**config.mk**
```make
export PLATFORM = asap7
export DESIGN_NAME = score_scan_display
export DESIGN_NICKNAME = d
export VERILOG_FILES = /design/src/rtl/score_pkg.sv /design/src/rtl/score_scan_display_seg7_bcd_decode.sv /design/src/rtl/score_scan_display.sv
export SDC_FILE = /design/constraint.sdc
export NUM_CORES = 1
export LEC_CHECK = 0
export BUFFER_PORTS_ARGS = -buffer_cell BUFx2_ASAP7_75t_R
export CAP_MARGIN = 10
export CORE_MARGIN = 0.75
export CORE_UTILIZATION = 35
export CORNER = BC
export DETAILED_ROUTE_END_ITERATION = 16
export GPL_ROUTABILITY_DRIVEN = 0
export GPL_TIMING_DRIVEN = 1
export REMOVE_ABC_BUFFERS = 1
export SLEW_MARGIN = 20
export SYNTH_ARGS = -nofsm -noshare
export SYNTH_HDL_FRONTEND = slang
export SYNTH_SLANG_ARGS = --single-unit
```
**constraint.sdc**
```tcl
# times in ps, capacitances in fF
create_clock -name clk -period 280 [get_ports clk]
set_input_delay 0 -clock clk [delete_from_list [all_inputs] [get_ports clk]]
set_output_delay 0 -clock clk [all_outputs]
set_load 2 [all_outputs]
```
**src/rtl/score_pkg.sv**
```systemverilog
// Shared constants for the score counter and its seven-segment display path.
package score_pkg;

  localparam int unsigned BCD_W = 4;
  localparam int unsigned SEG_W = 7;

  // Active-low segment codes, bit order gfedcba
  localparam logic [SEG_W-1:0] SEG_0     = 7'b1000000;
  localparam logic [SEG_W-1:0] SEG_1     = 7'b1111001;
  localparam logic [SEG_W-1:0] SEG_2     = 7'b0100100;
  localparam logic [SEG_W-1:0] SEG_3     = 7'b0110000;
  localparam logic [SEG_W-1:0] SEG_4     = 7'b0011001;
  localparam logic [SEG_W-1:0] SEG_5     = 7'b0010010;
  localparam logic [SEG_W-1:0] SEG_6     = 7'b0000010;
  localparam logic [SEG_W-1:0] SEG_7     = 7'b1111000;
  localparam logic [SEG_W-1:0] SEG_8     = 7'b0000000;
  localparam logic [SEG_W-1:0] SEG_9     = 7'b0010000;
  localparam logic [SEG_W-1:0] SEG_BLANK = 7'b1111111;

endpackage

```
**src/rtl/score_scan_display_seg7_bcd_decode.sv**
```systemverilog
// Combinational BCD nibble to active-low seven-segment code; out-of-range nibbles go blank.
module seg7_bcd_decode
  import score_pkg::*;
(
  input  logic [BCD_W-1:0] nibble,
  input  logic             blank,
  output logic [SEG_W-1:0] seg_c
);

  always_comb begin
    seg_c = SEG_BLANK;
    if (!blank) begin
      case (nibble)
        4'd0:    seg_c = SEG_0;
        4'd1:    seg_c = SEG_1;
        4'd2:    seg_c = SEG_2;
        4'd3:    seg_c = SEG_3;
        4'd4:    seg_c = SEG_4;
        4'd5:    seg_c = SEG_5;
        4'd6:    seg_c = SEG_6;
        4'd7:    seg_c = SEG_7;
        4'd8:    seg_c = SEG_8;
        4'd9:    seg_c = SEG_9;
        default: seg_c = SEG_BLANK;
      endcase
    end
  end

endmodule

```
**src/rtl/score_scan_display.sv**
```systemverilog
// Saturating multi-digit BCD score counter with a time-multiplexed seven-segment driver.
module score_scan_display
  import score_pkg::*;
#(
  parameter int unsigned DIGITS   = 4,
  parameter int unsigned SCAN_DIV = 50000,
  parameter int unsigned BLANK_LZ = 1
) (
  input  logic                    clk,
  input  logic                    rst,
  input  logic                    inc,
  input  logic                    clr,
  input  logic                    blank,
  output logic [BCD_W*DIGITS-1:0] score_bcd,
  output logic                    overflow,
  output logic [SEG_W-1:0]        seg,
  output logic [DIGITS-1:0]       an
);

  localparam int unsigned SCORE_W = BCD_W * DIGITS;
  localparam int unsigned CNT_W   = $clog2(SCAN_DIV);
  localparam int unsigned IDX_W   = (DIGITS > 1) ? $clog2(DIGITS) : 1;

  logic [CNT_W-1:0]   scan_cnt;
  logic [IDX_W-1:0]   digit_idx;
  logic [SCORE_W-1:0] score_inc_c;
  logic               all_nines_c;
  logic [DIGITS-1:0]  lz_c;
  logic [BCD_W-1:0]   cur_nib_c;
  logic               cur_lz_c;
  logic [SEG_W-1:0]   dec_seg_c;

  // Ripple decimal carry across all digits, resolved within one cycle
  always_comb begin
    logic             carry;
    logic [BCD_W-1:0] nib;
    score_inc_c = score_bcd;
    all_nines_c = 1'b1;
    carry       = 1'b1;
    nib         = '0;
    for (int k = 0; k < DIGITS; k++) begin
      nib = score_bcd[k*BCD_W +: BCD_W];
      if (nib != BCD_W'(9)) all_nines_c = 1'b0;
      if (carry) begin
        if (nib == BCD_W'(9)) begin
          score_inc_c[k*BCD_W +: BCD_W] = '0;
        end else begin
          score_inc_c[k*BCD_W +: BCD_W] = nib + BCD_W'(1);
          carry = 1'b0;
        end
      end
    end
  end

  always_ff @(posedge clk) begin
    if (rst) begin
      score_bcd <= '0;
      overflow  <= 1'b0;
    end else if (clr) begin
      score_bcd <= '0;
      overflow  <= 1'b0;
    end else if (inc) begin
      if (all_nines_c) overflow <= 1'b1;
      else             score_bcd <= score_inc_c;
    end
  end

  // Digit k is a leading zero when it and every higher digit are zero; units never blanks
  always_comb begin
    logic zero_run;
    lz_c     = '0;
    zero_run = 1'b1;
    for (int k = DIGITS - 1; k >= 1; k--) begin
      zero_run = zero_run & (score_bcd[k*BCD_W +: BCD_W] == '0);
      lz_c[k]  = (BLANK_LZ != 0) && zero_run;
    end
  end

  always_ff @(posedge clk) begin
    if (rst) begin
      scan_cnt  <= '0;
      digit_idx <= '0;
    end else if (scan_cnt == CNT_W'(SCAN_DIV - 1)) begin
      scan_cnt  <= '0;
      digit_idx <= (digit_idx == IDX_W'(DIGITS - 1)) ? '0 : digit_idx + IDX_W'(1);
    end else begin
      scan_cnt <= scan_cnt + CNT_W'(1);
    end
  end

  always_comb begin
    cur_nib_c = '0;
    cur_lz_c  = 1'b0;
    for (int k = 0; k < DIGITS; k++) begin
      if (digit_idx == IDX_W'(k)) begin
        cur_nib_c = score_bcd[k*BCD_W +: BCD_W];
        cur_lz_c  = lz_c[k];
      end
    end
  end

  seg7_bcd_decode u_decode (
    .nibble (cur_nib_c),
    .blank  (cur_lz_c),
    .seg_c  (dec_seg_c)
  );

  // seg and an share one register stage so they always switch together
  always_ff @(posedge clk) begin
    if (rst || blank) begin
      seg <= SEG_BLANK;
      an  <= '1;
    end else begin
      seg <= dec_seg_c;
      an  <= ~(DIGITS'(1) << digit_idx);
    end
  end

endmodule
```
**asap7_excerpts/config.mk**
```make
# Excerpt of asap7/config.mk
# A value set with ?= is a default, which the design's own settings replace.
export DONT_USE_CELLS          = *x1p*_ASAP7* *xp*_ASAP7*
export DONT_USE_CELLS          += SDF* ICG*
export IO_PLACER_H             ?= M4
export IO_PLACER_V             ?= M5
export PLACE_DENSITY ?= 0.60
export MIN_ROUTING_LAYER       ?= M2
export MIN_CLK_ROUTING_LAYER   ?= M4
export MAX_ROUTING_LAYER       ?= M7
```
**asap7_excerpts/tech.lef**
```lef
# Excerpt of asap7/lef/asap7_tech_1x_201209.lef
LAYER M1
  TYPE ROUTING ;
  DIRECTION VERTICAL ;
  PITCH 0.036 ;
  WIDTH 0.018 ;
END M1
LAYER M2
  TYPE ROUTING ;
  DIRECTION HORIZONTAL ;
  WIDTH 0.018 ;
  PITCH 0.045 0.036 ;
END M2
LAYER M3
  TYPE ROUTING ;
  DIRECTION VERTICAL ;
  PITCH 0.036 ;
  WIDTH 0.018 ;
END M3
LAYER M4
  TYPE ROUTING ;
  DIRECTION HORIZONTAL ;
  PITCH 0.048 ;
  WIDTH 0.024 ;
END M4
LAYER M5
  TYPE ROUTING ;
  DIRECTION VERTICAL ;
  PITCH 0.048 ;
  WIDTH 0.024 ;
END M5
LAYER M6
  TYPE ROUTING ;
  DIRECTION HORIZONTAL ;
  PITCH 0.064 ;
  WIDTH 0.032 ;
END M6
LAYER M7
  TYPE ROUTING ;
  DIRECTION VERTICAL ;
  PITCH 0.064 ;
  WIDTH 0.032 ;
  TYPE ROUTING ;
  DIRECTION VERTICAL ;
END M7
# Excerpt of asap7/lef/asap7sc7p5t_28_R_1x_220121a.lef
SITE asap7sc7p5t
  CLASS CORE ;
  SIZE 0.054 BY 0.270 ;
END asap7sc7p5t
```
**asap7_excerpts/setRC.tcl**
```tcl
# Excerpt of asap7/setRC.tcl
# kohm/um and fF/um, for estimates until the routed wires are extracted.
set_layer_rc -layer M2 -resistance 4.62311E-02 -capacitance 1.84542E-01
set_layer_rc -layer M3 -resistance 3.63251E-02 -capacitance 1.53955E-01
set_layer_rc -layer M4 -resistance 2.03083E-02 -capacitance 1.89434E-01
set_layer_rc -layer M5 -resistance 1.93005E-02 -capacitance 1.71593E-01
set_layer_rc -layer M6 -resistance 1.18619E-02 -capacitance 1.76146E-01
set_layer_rc -layer M7 -resistance 1.25311E-02 -capacitance 1.47030E-01
set_wire_rc -signal -resistance 3.23151E-02 -capacitance 1.73323E-01
set_wire_rc -clock -resistance 5.13971E-02 -capacitance 1.44549E-01
```
**asap7_excerpts/cells.lib**
```liberty
/* An excerpt, not the whole library; the values are those that the flow read. Cells: for some kinds
   of gate, the type with the most total area after synthesis of run 1. Some cells of the worst
   setup path after synthesis of run 1 are included. Delay tables are given for some arcs of that
   path, cut to the rows and columns near its slews and loads. Further tables are examples, with
   their first few index points only. Units and nominal conditions, the same in each file, are given
   once. Everything else is left out. */
/* asap7/lib/NLDM/asap7sc7p5t_INVBUF_RVT_FF_nldm_220122.lib.gz */
library (asap7sc7p5t_INVBUF_RVT_FF_nldm_211120) {
  delay_model : table_lookup;
  capacitive_load_unit (1,ff);
  leakage_power_unit : "1pW";
  time_unit : "1ps";
  voltage_unit : "1V";
  nom_temperature : 0;
  nom_voltage : 0.77;
  operating_conditions (PVT_0P77V_0C) {
    process : 1;
    temperature : 0;
    voltage : 0.77;
  }
  cell (INVx1_ASAP7_75t_R) {
    area : 0.04374;
    leakage_power () {
      value : 32.6162;
    }
    pin (Y) {
      direction : output;
      function : "!A";
    }
    pin (A) {
      direction : input;
      capacitance : 0.683716;
    }
  }
}
/* asap7/lib/NLDM/asap7sc7p5t_SIMPLE_RVT_FF_nldm_211120.lib.gz */
library (asap7sc7p5t_SIMPLE_RVT_FF_nldm_250407) {
  lu_table_template (delay_template_7x7) {
    variable_1 : input_net_transition;
    variable_2 : total_output_net_capacitance;
  }
  cell (AND2x4_ASAP7_75t_R) {
    area : 0.1458;
    pin (Y) {
      direction : output;
      function : "(A * B)";
      timing () {
        related_pin : "B";
        timing_sense : positive_unate;
        timing_type : combinational;
        cell_rise (delay_template_7x7) {
          index_1 ("5, 10");
          index_2 ("2.88, 5.76, 11.52");
          values ( \
            "14.0492, 16.5452, 20.8609", \
            "15.5063, 17.9984, 22.314" \
          );
        }
      }
    }
    pin (A) {
      direction : input;
      capacitance : 1.12829;
    }
    pin (B) {
      direction : input;
      capacitance : 1.0873;
    }
  }
  cell (AND3x1_ASAP7_75t_R) {
    area : 0.08748;
    cell_leakage_power : 64.4823;
    leakage_power () {
      value : 64.4823;
    }
    pin (Y) {
      direction : output;
      function : "(A * B * C)";
    }
    pin (A) {
      direction : input;
      capacitance : 0.653322;
    }
    pin (B) {
      direction : input;
      capacitance : 0.612447;
    }
    pin (C) {
      direction : input;
      capacitance : 0.645417;
    }
  }
  cell (NAND2x1_ASAP7_75t_R) {
    area : 0.08748;
    cell_leakage_power : 73.0228;
    leakage_power () {
      value : 73.0228;
    }
    pin (Y) {
      direction : output;
      function : "(!A) + (!B)";
    }
    pin (A) {
      direction : input;
      capacitance : 1.07898;
    }
    pin (B) {
      direction : input;
      capacitance : 1.08055;
    }
  }
  cell (OR3x1_ASAP7_75t_R) {
    area : 0.08748;
    cell_leakage_power : 72.8067;
    leakage_power () {
      value : 72.8067;
    }
    pin (Y) {
      direction : output;
      function : "(A) + (B) + (C)";
    }
    pin (A) {
      direction : input;
      capacitance : 0.653695;
    }
    pin (B) {
      direction : input;
      capacitance : 0.613187;
    }
    pin (C) {
      direction : input;
      capacitance : 0.646268;
    }
  }
  cell (OR5x1_ASAP7_75t_R) {
    area : 0.11664;
    pin (Y) {
      direction : output;
      function : "(A) + (B) + (C) + (D) + (E)";
      timing () {
        related_pin : "A";
        timing_sense : positive_unate;
        timing_type : combinational;
        cell_fall (delay_template_7x7) {
          index_1 ("20, 40");
          index_2 ("0.72, 1.44, 2.88, 5.76");
          values ( \
            "28.3299, 31.511, 36.6507, 45.1517", \
            "33.325, 36.5633, 41.723, 50.2192" \
          );
        }
      }
      timing () {
        related_pin : "E";
        timing_sense : positive_unate;
        timing_type : combinational;
        cell_fall (delay_template_7x7) {
          index_1 ("20, 40");
          index_2 ("1.44, 2.88, 5.76");
          values ( \
            "36.968, 42.1233, 50.6051", \
            "39.3605, 44.5211, 53.0345" \
          );
        }
      }
    }
    pin (A) {
      direction : input;
      capacitance : 0.56734;
    }
    pin (B) {
      direction : input;
      capacitance : 0.522478;
    }
    pin (C) {
      direction : input;
      capacitance : 0.520474;
    }
    pin (D) {
      direction : input;
      capacitance : 0.52088;
    }
    pin (E) {
      direction : input;
      capacitance : 0.561649;
    }
  }
  cell (XOR2x2_ASAP7_75t_R) {
    area : 0.16038;
    pin (Y) {
      direction : output;
      function : "(A * !B) + (!A * B)";
      timing () {
        related_pin : "B";
        timing_sense : non_unate;
        timing_type : combinational;
        cell_rise (delay_template_7x7) {
          index_1 ("10, 20");
          index_2 ("1.44, 2.88");
          values ( \
            "25.3921, 28.0178", \
            "28.3523, 30.9757" \
          );
        }
      }
    }
    pin (A) {
      direction : input;
      capacitance : 0.995826;
    }
    pin (B) {
      direction : input;
      capacitance : 1.08174;
    }
  }
}
/* asap7/lib/NLDM/asap7sc7p5t_SEQ_RVT_FF_nldm_220123.lib */
library (asap7sc7p5t_SEQ_RVT_FF_nldm_220123) {
  lu_table_template (delay_template_7x7) {
    variable_1 : input_net_transition;
    variable_2 : total_output_net_capacitance;
  }
  power_lut_template (passive_power_template_7x1) {
    variable_1 : input_transition_time;
  }
  cell (DFFHQNx1_ASAP7_75t_R) {
    area : 0.2916;
    leakage_power () {
      value : 150.698;
    }
    pin (QN) {
      direction : output;
      function : "IQN";
      timing () {
        related_pin : "CLK";
        timing_sense : non_unate;
        timing_type : rising_edge;
        cell_fall (delay_template_7x7) {
          index_1 ("5, 10");
          index_2 ("2.88, 5.76");
          values ( \
            "41.5655, 50.4255", \
            "43.095, 51.954" \
          );
        }
      }
    }
    pin (CLK) {
      direction : input;
      capacitance : 0.52201;
      internal_power () {
        when : "(!D * !QN)";
        fall_power (passive_power_template_7x1) {
          index_1 ("5, 10, 20");
          values ( \
            "0.729938, 0.724046, 0.718802" \
          );
        }
      }
    }
    pin (D) {
      direction : input;
      capacitance : 0.62135;
    }
    ff (IQN,IQNN) {
      clocked_on : "CLK";
      next_state : "!D";
    }
  }
}
```
* Yosys cells after proc, flatten, opt, wreduce, memory -nomap -nowiden
Memories as Yosys holds them, arrays and structs flattened. A register that Yosys moved wholly into a read port is not among the register bits. Index checks and enable logic that the tools add are counted.
Operators by class: add/sub/neg operators 6, eq/ne operators 12, shifts and indexed selects 1, muxes and demuxes 21, bitwise operators 4, reductions and logical operators 13
Operator list (count):
- $mux 4 | 8
- $add 16x1->16 const B | 1
- $add 4x1->4 const B | 4
- $eq 16x16->1 const B | 1
- $eq 4x4->1 const B | 4
- $ne 4x4->1 const B | 4
- $logic_not 4->1 | 3
- $mux 1 | 12
- $reduce_and 3->1 | 3
- $reduce_or 2->1 | 3
- $eq 2x2->1 const B | 2
- $not 4->4 | 1
- $reduce_and 2->1 | 2
- $shl 1x2->4 const A | 1
- $add 2x1->2 const B | 1
- $and 1x1->1 | 2
- $eq 2x1->1 const B | 1
- $logic_not 2->1 | 1
- $mux 2 | 1
- $logic_or 1x1->1 | 1
- $not 1->1 | 1
Storage, ports and cells: bits in registers 39, bits in read-only memories 112, input port bits 5, output and inout bits 28, word-level logic and storage cells 66, memories kept 1
Memories:
- (no name shown) | depth 16, width 7, rd ports 1, clocked after memory_dff 1, wr ports 0, line score_scan_display_seg7_bcd_decode.sv:13 | case (nibble)

* Longest topological paths before layout
Gate-level depths: netlist of run 1.
word-level depth 7, gate-level depth with buffers 7, gate-level depth less buffers 5

* Cells and area by module
From an unflattened synthesis of run 1, not the netlist that was laid out.
Second synthesis, totals: cells, all modules 291, area total of the unflattened synthesis 35.867 µm²
Modules (own cells, without submodules):
- score_scan_display | times used 1, cells an instance 261, area each 32.878 µm², sequential area each 13.414 µm²
- seg7_bcd_decode | times used 1, cells an instance 30, area each 2.989 µm², sequential area each 0.000 µm²

* Least setup slack after synthesis of run 1
OpenSTA, ideal clock, no wires.
path type reg-to-reg, start register scan_cnt[0], end register scan_cnt[15], setup time 14.9 ps, arrival time 207.4 ps, required time 265.1 ps, slack 57.7 ps, cell stages (with the launch flop) 6, path buffers 0, clock period less this slack 222.3 ps, path through DFFHQNx1 > OR5x1 > OR5x1 > OR5x1 > XOR2x2 > AND2x4
Between the ends: longest elaborated chain between the ends 2, elaborated cells on any way between the ends 3, classes of those cells 1 x add/sub; 1 x eq/ne; 1 x reduce/logical
RTL lines:
- start: declaration | line score_scan_display.sv:24 | logic [CNT_W-1:0] scan_cnt;
- start signal: assignment | line score_scan_display.sv:87 | scan_cnt <= scan_cnt + CNT_W'(1);
- branches (longest 2 deep; another with $add 16x1->16)
Several ways; the timed one is not identified. A chain may end at the register's enable or synchronous reset.

* Worst setup path after layout of run 1
Ends and elaborated chain as after synthesis.

* Cells and area after synthesis of run 1, for the excerpt's cell types
Cells by type:
- DFFHQNx1 | count 46, area 13.414 µm²
- NAND2x1 | count 29, area 2.537 µm²
- AND3x1 | count 25, area 2.187 µm²
- OR3x1 | count 16, area 1.400 µm²
- INVx1 | count 30, area 1.312 µm²
- OR5x1 | count 10, area 1.166 µm²
- XOR2x2 | count 4, area 0.642 µm²
- AND2x4 | count 1, area 0.146 µm²
- other types (22) | count 112, area 11.941 µm²
- all cells | count 273, area 34.744 µm²

* Worst setup path after synthesis of run 1, arc by arc
OpenSTA, ideal clock, no wires.
Start of the path: path type reg-to-reg, clock arrival at the launching flip-flop 0.0 ps
Arcs:
- DFFHQNx1 | pins CLK->QN, edges rise->fall, input slew 0.0 ps, load capacitance 4.09 fF, arc delay 43.8 ps, arrival at the output 43.8 ps
- OR5x1 | pins A->Y, edges fall->fall, input slew 30.4 ps, load capacitance 2.81 fF, arc delay 39.1 ps, arrival at the output 82.8 ps
- OR5x1 | pins E->Y, edges fall->fall, input slew 22.4 ps, load capacitance 4.09 fF, arc delay 46.0 ps, arrival at the output 128.8 ps
- OR5x1 | pins E->Y, edges fall->fall, input slew 28.5 ps, load capacitance 1.68 fF, arc delay 38.8 ps, arrival at the output 167.6 ps
- XOR2x2 | pins B->Y, edges fall->rise, input slew 16.7 ps, load capacitance 1.09 fF, arc delay 26.7 ps, arrival at the output 194.4 ps
- AND2x4 | pins B->Y, edges rise->rise, input slew 8.0 ps, load capacitance 0.62 fF, arc delay 13.0 ps, arrival at the output 207.4 ps
At the end point: arrival time 207.4 ps, required time 265.1 ps, slack 57.7 ps

==> results of run 1 <==
-- worst paths after layout --
path                  end  slack [ps]  cells after the start
max          scan_cnt[15]          51                      5
min reg2reg   scan_cnt[9]          47                      2
min          score_bcd[6]           3                      3
max reg2reg  scan_cnt[15]          51                      5
-- layout make-up --
cell class	instances	share of cell area, %
inverters	33	3.69
flip-flops and latches	46	33.3
clock inverters	1	0.797
repair buffers	38	6.92
multi-input cells	182	47.0
well taps	72	5.21
clock buffers	7	3.08
-- layer usage --
metal,global-route usage [%],vias up,share of wire (%)
M3,10.6,86,46
M2,13.0,1241,45
M7,0,-,0
M5,1.31,0,2.4
M4,1.95,23,6.5
M1,-,1016,-
M6,0,0,0
-- flip-flops by register name, indices dropped and copies added, names as in the netlist --
register and cells:
scan_cnt 16, score_bcd 16, seg 7, an 4, digit_idx 2, overflow 1
-- cell families (layout without fill, tap and decap cells) --
kind of cell,Yosys count,after routing,synth area share (%)
AO/OA/AOI/OAI,47,47,16.7
flip-flops,46,46,38.6
buffers and inverters,45,79,6.92
XOR/XNOR,10,10,4.62
AND/OR/NAND/NOR,125,125,33.2
-- power by group --
| group | leakage, nW | internal, mW | switching, mW |
|---|---|---|---|
| sequential | 7.22 | 0.250 | 0.00283 |
| clock | 1.22 | 0.124 | 0.0925 |
| combinational | 17.2 | 0.0135 | 0.0133 |
| total | 25.6 | 0.387 | 0.109 |
-- cell usage after synthesis (2+ instances only) --
cell,n,area (µm²)
OAI21x1,8,0.933
BUFx3,3,0.262
OA211x2,11,1.28
AND4x1,5,0.510
OA31x2,2,0.437
INVx2,3,0.175
AND5x1,3,0.350
AND2x2,12,1.05
AND3x1,25,2.19
INVx1,30,1.31
OR5x1,10,1.17
XNOR2x2,6,0.962
XOR2x2,4,0.642
AO32x1,2,0.233
OR2x2,11,0.962
AO221x1,3,0.437
AO21x1,14,1.22
BUFx2,9,0.656
NOR2x1,7,0.612
AO31x2,2,0.467
NAND2x1,29,2.54
DFFHQNx1,46,13.4
OR3x1,16,1.40
OR4x1,6,0.612
-- worst max-delay path: cells and delay by family (launching register included) --
family,cells,cell delay (ps)
simple gates,4,141
flops,1,53
xor+xnor,1,27
-- stage by stage --
step | utilization (%) | area (µm²) | cells | hold slack, ps | total power [mW]
after global routing | 41.7 | 40.3 | 379 | 3.34 | 0.508
after floorplan | - | 33.8 | 261 | 10.7 | 0.281
after detailed placement | 39.7 | 38.3 | 366 | 32.8 | 0.288
final | 41.7 | 40.3 | 379 | 3.18 | 0.496
after CTS | 41.7 | 40.3 | 379 | 3.20 | 0.499
after global placement | 39.7 | 38.3 | 366 | 32.1 | 0.288
-- repair_timing --
| item | CTS | global route |
|---|---|---|
| hold buffers | 5 | 0 |
| endpoints found under the hold margin | 19 | 0 |
| resized for setup | 0 | 0 |
==> results.md, run 1 <==
* Outcome: finished, final reports clean
* Vias in the first global route at 2203
* Worst-Skew Late Latency at 43 ps
* First-pass GRT wire length at 979 µm
* Drt total wl at 586 µm
* P_leak at 25.6 nW
* Area taken by multi-input logic gates at 18.9 µm²
* M4 wire len at 38 µm
* Critical Path Sink Type: flip-flop
* Detail Route Antenna Nets at 0
* Largest net degree at the start of global routing at 19
* Post-Place Setup Slack at 50.6 ps
* Clock Tree Root: BUFx2
* Worst path cell trace: OR5x1, OR5x1, OR5x1, XOR2x2, AND2x4
* Post-CTS setup buffers at 0
* Antenna diodes at 0
* Yosys warns at 1
* Count of different cell masters after synthesis at 30
* Reg area at 13.4 µm²
* Peak Freq at 4360 MHz
* Final-report hold violation count at 0
* Post-layout net count at 311
* Die Height at 11.5 µm
* Total GRT Usage at 5.51%
* Hold path start: clr
* Crit path launch type: flip-flop
* CP dominant cell by count: OR5x1
* Final Skew at 4.39 ps
* Synth-to-Final Area Change at 15.9%
* Fin Setup TNS at 0 ps
* CTS tree: done
* DR vias at 2366
* TritonCTS Buffers at 5
* Wl on M2 at 261 µm
* Final setup fails at 0
* Slew at the pin closest to its max-slew limit at 107 ps
* Grt ovf at 0
* Slew Viols, Final at 0
* Worst-path fanout max at 6
* First-pass DRT Iterations at 3
* Commonest non-fill, non-tap cell in the layout: DFFHQNx1
* Routed vias/inst at 6.24
* Post-synth ARST share at 0%
* Filler cells at 482
* RSZ-0062 raised after global routing: false
* Final period util at 81.9%
* Setup ws final at 50.5 ps
* Min-delay worst type: in -> reg
* Kind of critical path: reg -> reg
* Mapped Cells at 273
* Maximum vdd drop at 3990 µV
* M3 wire len at 272 µm
* Synthesis-stage register bit count at 46
* Core Box Area at 96.6 µm²
* I/O Buffers at 32
* Clock transition at the registers of the reported paths at 35 ps
* Iter 0 DRT Violations at 64
* Pwr dens at 12300 nW/µm²
* Placement Rows at 36
* Most frequent cells in the layout: DFFHQNx1, BUFx2, INVx1
* Initial Util at 36.0%
* Num ports at 33
* # Max-Cap Violations at 0
* Share of cells above drive strength 1 at 32.6%
* Die area at 131 µm²
* Post-synthesis sequential area ratio at 38.6%
* Min Tclk post-route at 229 ps
* Mapped Area at 34.7 µm²
* Post-DP HPWL at 447 µm
* CTS H-tree depth at 2
* Crit path largest cell delay at 53 ps
* Post-synth top flop: DFFHQNx1
* DRC violations left at 0
* Clock net sink count at 46
* Routed length per instance at 1.55 µm
* Critical-path top delay cell: DFFHQNx1
* Buffer levels on the longest clock path at 2
* Die width at 11.5 µm
* Mapped Avg Cell Area at 0.127 µm²
* CP startpoint: scan_cnt[0]
* Crit path arrival time at 265 ps
* Critical Path RT at 316 ps
* RR Startpoint: scan_cnt[0]
* Slew HR at 66.5%
No activity file was read; power rests on OpenSTA's default activity.
==> run 2: changes to the inputs <==
==> constraint.sdc (replaced) <==
# times in ps, capacitances in fF
create_clock -name clk -period 210 [get_ports clk]
set_input_delay 0 -clock clk [delete_from_list [all_inputs] [get_ports clk]]
set_output_delay 0 -clock clk [all_outputs]
set_load 2 [all_outputs]
==> results.md, run 2 (synthesis gave the netlist of run 1 again) <==
* Outcome: finished, final reports clean
* Maximum vdd drop at 4200 µV
* Die area at 131 µm²
* Finished Layout Cells at 401
* First-pass GRT wire length at 990 µm
* Min-delay worst type: in -> reg
* Worst-path fanout max at 3
* Slew at the pin closest to its max-slew limit at 92.5 ps
* Final setup fails at 0
* Largest net degree at the start of global routing at 22
* P_leak at 28.4 nW
* Worst hold endpoint: overflow
* Fin util at 43.3%
* Core Box Area at 96.6 µm²
* Final Skew at 4.83 ps
* M2 Use GR at 13.3%
* # Max-Cap Violations at 0
* Routed vias/inst at 6.18
* CTS tree: done
* Vias in the first global route at 2262
* Reg2Reg Depth at 5
* Final period util at 96.3%
* I/O Buffers at 32
* Num ports at 33
* RSZ-0062 raised after global routing: false
* Drt total wl at 606 µm
* CTS H-tree depth at 2
* Share of cells above drive strength 1 at 37.1%
* Hold path start: inc
* Iter 0 DRT Violations at 61
* Initial Util at 36.0%
* Synth-to-Final Area Change at 20.4%
* Worst R2R End: scan_cnt[15]
* DRC violations left at 0
* Filler cells at 508
* Min Tclk post-route at 202 ps
* Total power at 0.595 mW
* First-pass DRT Iterations at 3
* Pwr dens at 14200 nW/µm²
* Die width at 11.5 µm
* TritonCTS Buffers at 5
* Routed length per instance at 1.51 µm
* Critical Path RT at 245 ps
* Biggest regs: scan_cnt x16, score_bcd x16, seg x7
* DR vias at 2480
* Peak Freq at 4950 MHz
* Final-report hold violation count at 0
* Fin Setup TNS at 0 ps
* Crit path arrival time at 237 ps
* Grt ovf at 0
* Post-CTS sizing at 0
* GR peak layer: M2
* Post-DP HPWL at 469 µm
* Critical Path Sink Type: flip-flop
* R2R setup slack at 8 ps
* Worst hold slack at 2.89 ps
* Clock transition at the registers of the reported paths at 34 ps
* Total GRT Usage at 5.59%
* Post-layout net count at 333
* Crit path launch type: flip-flop
* Placed Instances at 387
* Detail Route Antenna Nets at 0
* Placement Rows at 36
* Worst-Skew Late Latency at 43 ps
* Commonest non-fill, non-tap cell in the layout: DFFHQNx1
* Most frequent cells in the layout: DFFHQNx1, BUFx2, INVx1
* Die Height at 11.5 µm
* GR M3 Demand/Resource at 10.7%
* Clock net sink count at 46
* M4 GRT Util at 1.71%
* Clock Tree Root: BUFx2
* Slew Viols, Final at 0
* Slew HR at 71.1%
* Hold Crit Depth at 4
* Kind of critical path: reg -> reg
* Buffer levels on the longest clock path at 2
* RR Startpoint: scan_cnt[4]
* Antenna diodes at 0
## run 2: cell types whose count changed in the layout (fill, tap and decap cells not counted)
cell and delta:
BUFx3 +21, BUFx12 +2, BUFx6f +1, BUFx24 -2
## run 2: metrics by stage
stage / area (µm²) / setup slack [ps]
3_3_place_gp: 40.2 / 3.79
3_5_place_dp: 40.2 / 2.83
2_1_floorplan: 33.8 / -12.3
4_1_cts: 41.8 / 4.10
5_1_grt: 41.8 / 2.56
6_report: 41.8 / 7.85
## run 2: layout make-up
cell class | instances | area [µm²] | area share, %
clock buffer | 7 | 0.831 | 1.99
multi-input combinational | 182 | 18.9 | 45.2
sequential | 46 | 13.4 | 32.1
timing repair buffer | 60 | 4.77 | 11.4
inverter | 33 | 1.49 | 3.55
clock inverter | 1 | 0.321 | 0.767
tap | 72 | 2.10 | 5.02
## run 2: what timing repair did
item | 4_1_cts | 5_1_grt
hold buffers | 5 | 0
endpoints found under the setup margin | 0 | 2
endpoints found under the hold margin | 18 | 0
setup buffers | 0 | 1
## run 2: worst max-delay path: stages, from the launching register on
cell      delay, ps
DFFHQNx1         42
OR5x1            39
OR5x1            37
OR5x1            37
XOR2x2           27
AND2x4           13
## run 2: how the worst max path moves through the flow
stage	startpoint	end	slack (ps)	depth (start not counted)
2_1_floorplan	scan_cnt[0]	scan_cnt[15]	-12	5
3_3_place_gp	scan_cnt[4]	scan_cnt[15]	4	5
4_1_cts	scan_cnt[4]	scan_cnt[15]	4	5
5_1_grt	scan_cnt[0]	scan_cnt[14]	3	6
6_report	scan_cnt[4]	scan_cnt[15]	8	5
3_5_place_dp	scan_cnt[4]	scan_cnt[15]	3	5
## run 2: per-layer routing
layer  routed length (µm)  vias up
M7                      0        -
M2                    278     1325
M3                    283       72
M4                     28       23
M6                      0        0
M1                      -     1060
M5                     15        0
## run 2: power by group
part           total (mW)  switching [mW]  internal (mW)
clock network       0.219           0.117          0.103
registers           0.335         0.00214          0.333
logic              0.0402          0.0199         0.0203
total               0.595           0.139          0.456
